### config.mk
export PLATFORM = asap7
export DESIGN_NAME = alut_cam30
export DESIGN_NICKNAME = d
export VERILOG_FILES = /design/src/rtl/alut_cam30.sv
export SDC_FILE = /design/constraint.sdc
export NUM_CORES = 1
export LEC_CHECK = 0
export BUFFER_PORTS_ARGS = -buffer_cell BUFx2_ASAP7_75t_R
export CORE_ASPECT_RATIO = 1.75
export CORE_UTILIZATION = 50
export CORNER = WC
export CTS_BUF_LIST = BUFx16f_ASAP7_75t_R
export DETAILED_ROUTE_END_ITERATION = 7
export PLACE_DENSITY = 0.68
export SYNTH_ARGS = -nofsm -noshare
export SYNTH_HDL_FRONTEND = slang
export SYNTH_SLANG_ARGS = --single-unit
### constraint.sdc
# times in ps, capacitances in fF
create_clock -name pclk30 -period 1100 [get_ports pclk30]
set_clock_uncertainty 10 [all_clocks]
set_input_delay 110 -clock pclk30 [delete_from_list [all_inputs] [get_ports pclk30]]
set_output_delay 110 -clock pclk30 [all_outputs]
set_load 2 [all_outputs]
### src/rtl/alut_cam30.sv
// APB-programmable MAC address lookup table with learn, age sweep and bulk clear.
// A single engine walks the table one entry per clock and posts hit/full/port/index status.
//
// state   | meaning
// --------+------------------------------------------------------------
// S_IDLE  | waiting for a CMD write; RW registers writable
// S_SCAN  | lookup: stop at first match; learn: record match/free index
// S_WRITE | learn commit: update matched entry, fill free slot or flag full
// S_AGE   | age sweep: bump or expire each valid entry
// S_CLEAR | invalidate entries one per cycle
module alut_cam30 #(
    parameter int DEPTH  = 16,
    parameter int PORT_W = 4,
    parameter int AGE_W  = 4
) (
    input  logic        pclk30,
    input  logic        n_p_reset30,
    input  logic        psel30,
    input  logic        penable30,
    input  logic        pwrite30,
    input  logic [6:0]  paddr30,
    input  logic [31:0] pwdata30,
    output logic [31:0] prdata30
);
    localparam int IDX_W = $clog2(DEPTH);
    localparam logic [IDX_W-1:0] LAST_IDX  = IDX_W'(DEPTH - 1);
    localparam logic [8:0]       DEPTH_CNT = 9'(DEPTH);

    localparam logic [2:0] OP_LOOKUP = 3'd1;
    localparam logic [2:0] OP_LEARN  = 3'd2;
    localparam logic [2:0] OP_AGE    = 3'd3;
    localparam logic [2:0] OP_CLEAR  = 3'd4;

    localparam logic [4:0] A_CMD    = 5'd0;
    localparam logic [4:0] A_MAC_LO = 5'd1;
    localparam logic [4:0] A_MAC_HI = 5'd2;
    localparam logic [4:0] A_PORT   = 5'd3;
    localparam logic [4:0] A_STATUS = 5'd4;
    localparam logic [4:0] A_INFO   = 5'd5;
    localparam logic [4:0] A_AGELIM = 5'd6;

    typedef enum logic [2:0] {S_IDLE, S_SCAN, S_WRITE, S_AGE, S_CLEAR} state_t;

    state_t              state_q;
    logic [2:0]          op_q;
    logic [IDX_W-1:0]    idx_q;
    logic [47:0]         mac_q;
    logic [PORT_W-1:0]   port_q;
    logic [AGE_W-1:0]    age_limit_q;
    logic                busy_q;
    logic                hit_q;
    logic                full_q;
    logic [PORT_W-1:0]   res_port_q;
    logic [IDX_W-1:0]    res_idx_q;
    logic [8:0]          count_q;
    logic                match_found_q;
    logic [IDX_W-1:0]    match_idx_q;
    logic                free_found_q;
    logic [IDX_W-1:0]    free_idx_q;

    logic                valid_q    [DEPTH];
    logic [47:0]         tab_mac_q  [DEPTH];
    logic [PORT_W-1:0]   tab_port_q [DEPTH];
    logic [AGE_W-1:0]    tab_age_q  [DEPTH];

    logic       strobe;
    logic       wr_en;
    logic       cmd_go;
    logic [4:0] reg_addr;
    logic [2:0] cmd_op;
    logic       entry_match;
    logic       last_idx;
    logic       unused_addr;

    assign reg_addr    = paddr30[6:2];
    assign unused_addr = ^paddr30[1:0];
    assign strobe      = psel30 & penable30;
    assign wr_en       = strobe & pwrite30 & (state_q == S_IDLE);
    assign cmd_op      = pwdata30[2:0];
    assign cmd_go      = wr_en && (reg_addr == A_CMD) &&
                         (cmd_op == OP_LOOKUP || cmd_op == OP_LEARN ||
                          cmd_op == OP_AGE    || cmd_op == OP_CLEAR);
    assign entry_match = valid_q[idx_q] && (tab_mac_q[idx_q] == mac_q);
    assign last_idx    = (idx_q == LAST_IDX);

    always_ff @(posedge pclk30 or negedge n_p_reset30) begin
        if (!n_p_reset30) begin
            state_q       <= S_IDLE;
            op_q          <= '0;
            idx_q         <= '0;
            mac_q         <= '0;
            port_q        <= '0;
            age_limit_q   <= '1;
            busy_q        <= 1'b0;
            hit_q         <= 1'b0;
            full_q        <= 1'b0;
            res_port_q    <= '0;
            res_idx_q     <= '0;
            count_q       <= '0;
            match_found_q <= 1'b0;
            match_idx_q   <= '0;
            free_found_q  <= 1'b0;
            free_idx_q    <= '0;
            for (int i = 0; i < DEPTH; i++) begin
                valid_q[i]    <= 1'b0;
                tab_mac_q[i]  <= '0;
                tab_port_q[i] <= '0;
                tab_age_q[i]  <= '0;
            end
        end else begin
            if (wr_en) begin
                case (reg_addr)
                    A_MAC_LO: mac_q[31:0]  <= pwdata30;
                    A_MAC_HI: mac_q[47:32] <= pwdata30[15:0];
                    A_PORT:   port_q       <= pwdata30[PORT_W-1:0];
                    A_AGELIM: age_limit_q  <= pwdata30[AGE_W-1:0];
                    default: ;
                endcase
            end

            case (state_q)
                S_IDLE: begin
                    if (cmd_go) begin
                        op_q          <= cmd_op;
                        busy_q        <= 1'b1;
                        hit_q         <= 1'b0;
                        full_q        <= 1'b0;
                        res_port_q    <= '0;
                        res_idx_q     <= '0;
                        idx_q         <= '0;
                        match_found_q <= 1'b0;
                        match_idx_q   <= '0;
                        free_found_q  <= 1'b0;
                        free_idx_q    <= '0;
                        case (cmd_op)
                            OP_AGE:   state_q <= S_AGE;
                            OP_CLEAR: state_q <= S_CLEAR;
                            default:  state_q <= S_SCAN;
                        endcase
                    end
                end
                S_SCAN: begin
                    if (op_q == OP_LOOKUP) begin
                        if (entry_match) begin
                            hit_q            <= 1'b1;
                            res_port_q       <= tab_port_q[idx_q];
                            res_idx_q        <= idx_q;
                            tab_age_q[idx_q] <= '0;
                            busy_q           <= 1'b0;
                            state_q          <= S_IDLE;
                        end else if (last_idx) begin
                            busy_q  <= 1'b0;
                            state_q <= S_IDLE;
                        end else begin
                            idx_q <= idx_q + 1'b1;
                        end
                    end else begin
                        // learn keeps the first match and the lowest free slot
                        if (entry_match && !match_found_q) begin
                            match_found_q <= 1'b1;
                            match_idx_q   <= idx_q;
                        end
                        if (!valid_q[idx_q] && !free_found_q) begin
                            free_found_q <= 1'b1;
                            free_idx_q   <= idx_q;
                        end
                        if (last_idx) state_q <= S_WRITE;
                        else          idx_q   <= idx_q + 1'b1;
                    end
                end
                S_WRITE: begin
                    if (match_found_q) begin
                        tab_port_q[match_idx_q] <= port_q;
                        tab_age_q[match_idx_q]  <= '0;
                        hit_q                   <= 1'b1;
                        res_idx_q               <= match_idx_q;
                    end else if (free_found_q) begin
                        valid_q[free_idx_q]    <= 1'b1;
                        tab_mac_q[free_idx_q]  <= mac_q;
                        tab_port_q[free_idx_q] <= port_q;
                        tab_age_q[free_idx_q]  <= '0;
                        res_idx_q              <= free_idx_q;
                        if (count_q < DEPTH_CNT) count_q <= count_q + 9'd1;
                    end else begin
                        full_q <= 1'b1;
                    end
                    busy_q  <= 1'b0;
                    state_q <= S_IDLE;
                end
                S_AGE: begin
                    if (valid_q[idx_q]) begin
                        if (tab_age_q[idx_q] == age_limit_q) begin
                            valid_q[idx_q] <= 1'b0;
                            if (count_q != 9'd0) count_q <= count_q - 9'd1;
                        end else begin
                            tab_age_q[idx_q] <= tab_age_q[idx_q] + 1'b1;
                        end
                    end
                    if (last_idx) begin
                        busy_q  <= 1'b0;
                        state_q <= S_IDLE;
                    end else begin
                        idx_q <= idx_q + 1'b1;
                    end
                end
                S_CLEAR: begin
                    valid_q[idx_q] <= 1'b0;
                    if (last_idx) begin
                        count_q <= '0;
                        busy_q  <= 1'b0;
                        state_q <= S_IDLE;
                    end else begin
                        idx_q <= idx_q + 1'b1;
                    end
                end
                default: state_q <= S_IDLE;
            endcase
        end
    end

    always_comb begin
        prdata30 = '0;
        if (psel30 && !pwrite30) begin
            case (reg_addr)
                A_MAC_LO: prdata30 = mac_q[31:0];
                A_MAC_HI: prdata30 = {16'd0, mac_q[47:32]};
                A_PORT:   prdata30 = 32'(port_q);
                A_STATUS: prdata30 = {8'd0, 8'(res_idx_q), 8'(res_port_q), 5'd0,
                                      full_q, hit_q, busy_q};
                A_INFO:   prdata30 = {7'd0, DEPTH_CNT, 7'd0, count_q};
                A_AGELIM: prdata30 = 32'(age_limit_q);
                default:  prdata30 = '0;
            endcase
        end
    end

endmodule

## Yosys cells after proc, flatten, opt, wreduce, memory -nomap -nowiden

Index checks and enable logic that the tools add are counted.

- $add $sub $neg: 4
- Multipliers: 0
- Div/mod/pow operators: 0
- Order comparisons: 7
- Eq/ne operators: 37
- Shifts and indexed selects: 0
- Mux-type cells: 97
- Bitwise logic cells: 16
- Reductions and logical operators: 47

Operators by type and width:

| kind | number |
|---|---|
| $bwmux 768 | 1 |
| $mux 64 | 8 |
| $and 64x64->64 | 3 |
| $bmux 48 s4 | 1 |
| $bwmux 64 | 3 |
| $demux 48 s4 | 1 |
| $not 64->64 | 3 |
| $pmux 32 s6 | 1 |
| $pmux 64 s3 | 1 |
| $mux 48 | 3 |
| $mux 4 | 21 |
| $mux 16 | 4 |
| $mux 9 | 7 |
| $demux 4 s4 | 3 |
| $eq 48x48->1 | 1 |
| $pmux 16 s3 | 1 |
| $bmux 4 s4 | 2 |
| $mux 32 | 1 |
| $ne 2x2->1 const B | 16 |
| $pmux 9 s3 | 1 |
| $pmux 4 s2 | 3 |
| $pmux 4 s3 | 2 |
| $mux 1 | 18 |
| $and 16x16->16 | 1 |
| other kinds (44) | 102 |

- Bits in registers: 1008
- Latch bits: 0
- Memory bits (writable): 0
- ROM bits: 0
- Bits of input ports: 44
- Memories: 0

## Longest topological paths before layout

Gate-level depths: netlist (run 1).

- Word-level depth: 10
- Gate-level depth with buffers: 18
- Gate-level depth less buffers: 12

## Least setup slack after synthesis (run 1)

Ideal clock, no wire load.

- Kind: register -> register
- Start point: register idx_q[1]
- End point: register count_q[0]
- Library setup time: 34.5 ps
- Data arrival time: 755.9 ps
- Data required time: 1055.5 ps
- Slack: 299.5 ps
- Cell stages (with the launch flop): 16
- Clock period less this slack: 800.5 ps
- Cells stage by stage: DFFASRHQNx1 > BUFx12f > BUFx2 > NAND2x1 > OA21x2 > AO221x1 > AO21x1 > AND4x1 > XNOR2x2 > OR4x1 > BUFx2 > AO32x1 > OR3x1 > BUFx2 > NAND2x1 > OA21x2

- Longest elaborated chain between the ends: 7
- Elaborated cells on any way between the ends: 13

RTL lines:

| item | RTL line | text |
|---|---|---|
| start: declaration | 46 | `logic [IDX_W-1:0] idx_q;` |
| start signal: assignment | 155 | `idx_q <= idx_q + 1'b1;` |
| start signal: assignment | 168 | `else idx_q <= idx_q + 1'b1;` |
| start signal: assignment | 203 | `idx_q <= idx_q + 1'b1;` |
| $not 4->5 (not written as such) | 191, 192 |  |
| $bmux 4 s4 | 192 | `if (tab_age_q[idx_q] == age_limit_q) begin` |
| $mux 4 (not written as such) (2 in series) | 192 |  |
| $eq 4x4->1 | 192 |  |
| $ne 2x2->1 (no line) | -- |  |
| $reduce_and 8->1 (no line) * | -- |  |
| end signal: assignment | 183 | `if (count_q < DEPTH_CNT) count_q <= count_q + 9'd1;` |
| end signal: assignment | 194 | `if (count_q != 9'd0) count_q <= count_q - 9'd1;` |
| end: declaration | 55 | `logic [8:0] count_q;` |

Mark *: on every way between the ends. The rest lies on a longest branch, timed or not. The select of a mux whose other input is x is not followed.
A chain may end at the register's enable or synchronous reset.

## Worst setup path after layout (run 1)

- Start point: register idx_q[1]
- End point: register tab_age_q[31] (netlist name)

- Longest elaborated chain between the ends: 10
- Elaborated cells on any way between the ends: 31

RTL lines:

| item | RTL line | text |
|---|---|---|
| $not 4->5 (not written as such) * | -- |  |
| branches (longest 9 deep; another with $add 4x1->4) | -- |  |
| end signal: indexed assignment | 196 | `tab_age_q[idx_q] <= tab_age_q[idx_q] + 1'b1;` |
| end: declaration | 64 | `logic [AGE_W-1:0] tab_age_q [DEPTH];` |

Every way passes the cells marked *. The select of a mux whose other input is x is not followed.

==> results of run 1 <==
area by class of cell:
type                    instances  area [µm²]
repair buffers                297        26.0
inverters                     408        18.1
clock inverters                37        2.26
well taps                     498        14.5
clock buffers                  53        17.0
tie cells                    1008        44.1
multi-input cells            3784         381
flip-flops and latches       1008         382
fillers                      8711         766
registers in the layout, summed over array words and instances, names as in the netlist, 9 cells and up:
| name | count |
|---|---|
| count_q | 9 |
| tab_port_q | 64 |
| valid_q | 16 |
| tab_age_q | 64 |
| tab_mac_q | 768 |
| mac_q | 48 |
worst paths after layout:
path | from | end | cells after the start
max reg2reg | idx_q[1] | tab_age_q[31] | 14
min reg2reg | tab_port_q[36] | tab_port_q[36] | 1
min | pwdata30[10] | mac_q[42] | 2
max | idx_q[1] | tab_age_q[31] | 14
max in group asynchronous | n_p_reset30 | tab_mac_q[123] | 4
min in group asynchronous | n_p_reset30 | tab_mac_q[700] | 2
through the flow:
step / util / setup WS [ps] / power, µW / area [µm²] / cells
finish: 0.536 / 26.7 / 3240 / 885 / 7093
global route: 0.536 / 11.7 / 3330 / 885 / 7093
CTS: 0.536 / 47.1 / 3210 / 885 / 7093
detailed placement: 0.524 / 62.3 / 2660 / 864 / 6984
global placement: 0.524 / 72.9 / 2640 / 864 / 6984
floorplan: - / 300 / 2420 / 874 / 6837
power groups by stage:
stage	clock network [µW]	registers (µW)	logic [µW]
after floorplan	0	1020	1400
after global placement	0	1050	1590
after detailed placement	0	1060	1600
after CTS	565	1040	1600
after global routing	589	1050	1680
final	568	1040	1630
per-layer routing:
metal / GRT usage / share of wire / up-vias
M1: - / - / 20500
M2: 0.332 / 0.29 / 36000
M3: 0.354 / 0.55 / 5266
M4: 0.0238 / 0.12 / 470
M5: 0.0399 / 0.040 / 12
M6: 0 / 0.00053 / 0
M7: 0 / 0 / -
cells by family after synthesis:
kind of cell    count (synthesis)  share of synthesized area
compound gates               1852                      0.249
xor+xnor                       24                    0.00464
fa+ha+maj                       3                   0.000650
buf+inv                      1037                     0.0801
flops                        1008                      0.461
other cells                     1                  0.0000527
simple gates                 1905                      0.205
Yosys cell counts, drive strengths merged, types with 6 or more instances:
master / instances
AO33: 62
XOR2: 10
OAI22: 17
AO21: 309
OAI21: 49
OR3: 102
OA211: 325
AND4: 42
DFFASRHQN: 1008
NAND2: 860
OA21: 446
AND2: 74
OA22: 28
AO32: 68
BUF: 629
OA33: 8
NOR3: 16
AO221: 18
AND3: 565
AOI21: 490
INV: 408
AOI211: 15
OR2: 30
OR4: 40
XNOR2: 14
AO22: 6
AND5: 21
OR5: 11
NOR2: 141
worst register-to-register path: stages (launching register included):
cell,delay (ps)
DFFASRHQNx1,96
BUFx6f,59
BUFx5,110
BUFx5,149
NAND2x1,87
OA211x2,64
OA33x2,65
NAND2x1,24
XNOR2x2,39
AND4x1,45
AND4x2,76
AO21x1,63
BUFx3,72
NAND2x1,44
AO32x1,53
repair_timing:
action                                  CTS  global route
endpoints found under the setup margin    0            38
hold buffers                             19             0
resized for setup                         0             1
setup buffers                             0             0
hold endpoints to repair                 58             0
==> metrics.txt, run 1 <==
status finished with violations; failing checks max-slew violations; area share of the largest cell type after synthesis 0.461; first-pass GRT wire length about 35000 µm; Slew HR -0.0202; top-level port count 76; Critical path buffers and inverters 4; H-tree depth 2; total gr overflow 0; Internal around 1900 µW; Core ar. ~1700 µm²; commonest non-fill, non-tap cells in the layout DFFASRHQNx1, TIEHIx1, NAND2x1; Wirelength per Cell ~3.4 µm; Area Overhead vs Synth 6.70%; Clock Latency Late Sink 128 ps; cell area after synthesis around 830 µm²; Worst VDD drop approximately 1700 µV; Mean Syn Cell Area 0.142 µm²; Tcrit/Tclk final 0.976; Clock power frac 0.175; Seq pwr share 0.322; Clock transition at path regs ~32 ps; final max-slew violation count 13; count of final setup violators 0; slowest CP cell BUFx5; switching share of power 0.425; DR vias 62200; type of the worst setup path reg -> reg; Rows around 200; Syn. warnings 1; unrepaired setup endpoints after global routing false; top cells by area, synth DFFASRHQNx1, NAND2x1, AOI21x1; drt total wl roughly 24000 µm; PortBufs 73; # diodes 0; Root Buffer BUFx16f; DR vias/cell about 8.8; most frequent CP cell NAND2x1; TNS Setup 0 ps; Initial Utilization 0.502; DIE HEIGHT between 50 and 60 µm; 1st-pass router iterations 6; Starting DRT DRC Count 1837; largest net degree at the start of global routing 104; Final nets approximately 6600; gp weighted congestion just over 0.6; pwr/cell area about 3700 nW/µm²; Die Area approximately 1800 µm²; WP data arrival 1171 ps; leakage ~9.3 µW; flop2flop setup slack 27 ps; fraction of layout cells with a size suffix above 1 0.212; combinational power share 0.503; ys async rst share 1.00; Top delay family on crit path buffers and inverters; Top FF cell, synth DFFASRHQNx1; worst-margin pin slew around 330 ps; minimum clock period 1073 ps; antenna viol nets, final 0; DR DRC count 0; GRT Util Overall 0.155; worst hold slack 8.78 ps; CP max stage delay 121 ps; Unique masters post-synth 46; max cap viols 0; Synth area leader DFFASRHQNx1; clock tree sinks roughly 1000; Post-Syn Instances between 5000 and 6000; M3 wire len ~13000 µm; Hold Path Class in -> reg; Yosys reg bits between 1000 and 1500; Psw between 1000 and 1500 µW; Crit Path Max Fanout between 60 and 70; Worst Setup Start Kind flop; critical-path cell list BUFx6f > BUFx5 > BUFx5 > NAND2x1 > OA211x2 > OA33x2 > NAND2x1 > XNOR2x2 > AND4x1 > AND4x2 > AO21x1 > BUFx3 > NAND2x1 > AO32x1; register area share after synthesis 0.461; hpwl dp ~15000 µm; Routed M2 length between 7000 and 8000 µm; Max Fclk ~930 MHz; DR WL M4 3040 µm; Critical Path RT about 1200 ps; Die Wd ~33 µm; CP endpoint kind flop; final hold viol count 0; vias in the first global route 53600; CTS tree built; maximum clock path buffer count 3; CTS Buf Count between 50 and 60
Power figures use the tool's default switching activity.
==> run 2: changes to the inputs <==
--- a/config.mk
+++ b/config.mk
@@ -5,6 +5,7 @@
 export SDC_FILE = /design/constraint.sdc
 export NUM_CORES = 1
 export LEC_CHECK = 0
+export ABC_AREA = 1
 export BUFFER_PORTS_ARGS = -buffer_cell BUFx2_ASAP7_75t_R
 export CORE_ASPECT_RATIO = 1.75
 export CORE_UTILIZATION = 50
==> run 2 against run 1 <==
The flow now finishes without violations. Wire length down 7.1%. Global-route usage down 1.8 points. Sequential power down 28%. Critical path depth up 5. Area after synthesis up 7.2%. Worst setup slack better by 21 ps. Non-clock buffer count down 32. Utilization up 0.26 points. First-iteration DRC count down 32%. Highest routed layer unchanged. Total power down 20%. Count of clock-buffer cells in the layout unchanged. Sequential cell count unchanged.
==> metrics.txt, run 2 <==
unrepaired setup endpoints after global routing false; status finished clean; register area share after synthesis 0.430; Yosys reg bits around 1000; WP data arrival between 1000 and 1500 ps; # diodes 0; TNS Setup 0 ps; Final nets about 7500; post-route cell area 953 µm²; max FFs per register 768; synth cell count leaders NOR2x1, DFFASRHQNx1, AO21x1, INVx1, OAI21x1; commonest non-fill, non-tap cells in the layout NOR2x1, DFFASRHQNx1, TIEHIx1; Initial Utilization 0.503; Area Overhead vs Synth 7.17%; final hold viol count 0; Root Buffer BUFx16f; M3 wire len around 13000 µm; top cells by area, synth DFFASRHQNx1, NOR2x1, OAI21x1; Clock Latency Late Sink between 100 and 150 ps; dpl cells between 7000 and 8000; CTS tree built; Slew HR 0.0750; Reg2Reg Launch Point idx_q[0]; top-level port count 76; Worst VDD drop 1760 µV; fraction of layout cells with a size suffix above 1 0.104; Unique masters post-synth 44; Post-DP Area roughly 930 µm²; CTS Buf Count between 50 and 60; Syn. warnings 1; count of final setup violators 0; Die Area 1960 µm²; cts hold-fix bufs 1; Post-Syn Instances about 6600; max cap viols 0; Critical Path RT 1174 ps; Hold Path Class in -> async; # fillers between 9000 and 10000; Synth area leader DFFASRHQNx1; total gr overflow 0; DIE HEIGHT about 58 µm; Final Instance Count excl. Fillers 8010; pwr/cell area about 2700 nW/µm²; Post-CTS Setup Inserts 0; flop2flop setup slack 48 ps; maximum clock path buffer count 3; multi-input logic area between 400 and 500 µm²; GRT Util Overall 0.137; worst r2r path cells 19; leakage ~9.9 µW; commonest non-fill, non-tap cell in the layout NOR2x1; Register Area between 300 and 400 µm²; register with the most flip-flops tab_mac_q; Die Wd ~34 µm; PortBufs 73; first-pass GRT wire length 33500 µm; Crit Path Max Fanout 60; Worst Setup Start Kind flop; DR DRC count 0; Mean Syn Cell Area roughly 0.13 µm²; Routed M2 length 7270 µm; hpwl dp between 10000 and 15000 µm; Rows between 200 and 250; Core ar. roughly 1800 µm²; biggest regs tab_mac_q (768), tab_age_q (64), tab_port_q (64); CP endpoint kind flop; Tcrit/Tclk final 0.957; final max-slew violation count 0; CP max stage delay about 150 ps; antenna viol nets, final 0; Clock transition at path regs 24 ps; ys async rst share 1.00; Max Fclk ~950 MHz; H-tree depth 2; DR vias slightly above 60000; worst hold slack roughly 16 ps; minimum clock period between 1000 and 1500 ps; Reg-to-Reg End tab_age_q[33]; Wirelength per Cell around 2.8 µm; gp weighted congestion about 0.6; DR WL M4 ~2400 µm; clock tree sinks between 1000 and 1500; largest net degree at the start of global routing 82; Top FF cell, synth DFFASRHQNx1; worst-margin pin slew between 200 and 300 ps; 1st-pass router iterations 4; cell area after synthesis between 800 and 900 µm²; DR vias/cell roughly 8; area share of the largest cell type after synthesis 0.430; type of the worst setup path reg -> reg; slowest CP cell DFFASRHQNx1; critical-path cell list INVx11 > BUFx5 > NOR2x1 > OAI21x1 > AOI21x1 > INVx1 > NAND2x1 > OAI21x1 > NAND2x1 > NAND2x1 > NOR2x1 > NAND2x1 > NOR2x1 > NAND2x1 > OAI21x1 > NAND3x2 > BUFx2 > OAI21x1 > OAI21x1; count leader, synth NOR2x1; Starting DRT DRC Count around 1300; # resized after CTS 0; drt total wl around 23000 µm; vias in the first global route 55700
run 2: changes by cell type after synthesis, sizes merged, moves of 172 or more:
cell,before,now
AND3,565,98
AO21,309,765
AOI21,490,296
INV,408,624
NAND2,860,472
NOR2,141,1587
OA21,446,274
OA211,325,6
OAI21,49,604
run 2: cells by family (layout without fill, tap and decap cells):
kind of cell / Yosys count / after routing / synth area share
buf+inv: 1104 / 987 / 0.0763
simple gates: 2386 / 2386 / 0.242
fa+ha+maj: 3 / 3 / 0.000607
flops: 1008 / 1008 / 0.430
compound gates: 2071 / 2071 / 0.246
xor+xnor: 31 / 31 / 0.00559
other cells: 1 / 1008 / 0.0000492
run 2: critical path, delay by kind of cell (launching register included):
family | cells | cell delay [ps]
and+or+nand+nor | 9 | 304
AOI/OAI and AO/OA | 6 | 177
DFF | 1 | 149
buffers and inverters | 4 | 310
run 2: through the flow:
step	power, µW	util	setup WS (ps)
after floorplan	1870	-	363
after global placement	2010	0.527	79.5
after detailed placement	2020	0.527	79.3
after CTS	2600	0.539	65.3
after global routing	2680	0.539	11.4
final	2600	0.539	47.8
run 2: how the worst max path moves through the flow:
stage	from	slack, ps	cells past startpoint	to
after floorplan	idx_q[0]	363	20	tab_age_q[37]
after global placement	idx_q[1]	80	18	tab_age_q[33]
after CTS	idx_q[0]	65	19	tab_age_q[46]
after detailed placement	idx_q[0]	79	19	tab_age_q[28]
final	idx_q[0]	48	19	tab_age_q[33]
after global routing	idx_q[0]	11	19	tab_age_q[29]
run 2: cell type report:
cell class,count,area share
inverter,624,0.0292
clock inverter,45,0.00372
sequential,1008,0.401
tap,516,0.0158
timing repair buffer,265,0.0254
multi-input combinational,4491,0.461
tie,1008,0.0463
clock buffer,53,0.0178
run 2: power by group:
group	switching, µW	leakage, µW	total, µW	internal (µW)
clock	309	0.425	581	272
combinational	871	7.57	1270	395
sequential	89.0	1.86	747	656
run 2: per-layer routing:
layer | track usage | share of wire
M2 | 0.302 | 0.32
M3 | 0.317 | 0.55
M4 | 0.0198 | 0.10
M5 | 0.0221 | 0.023
M6 | 0 | 0.00031
M7 | 0 | 0
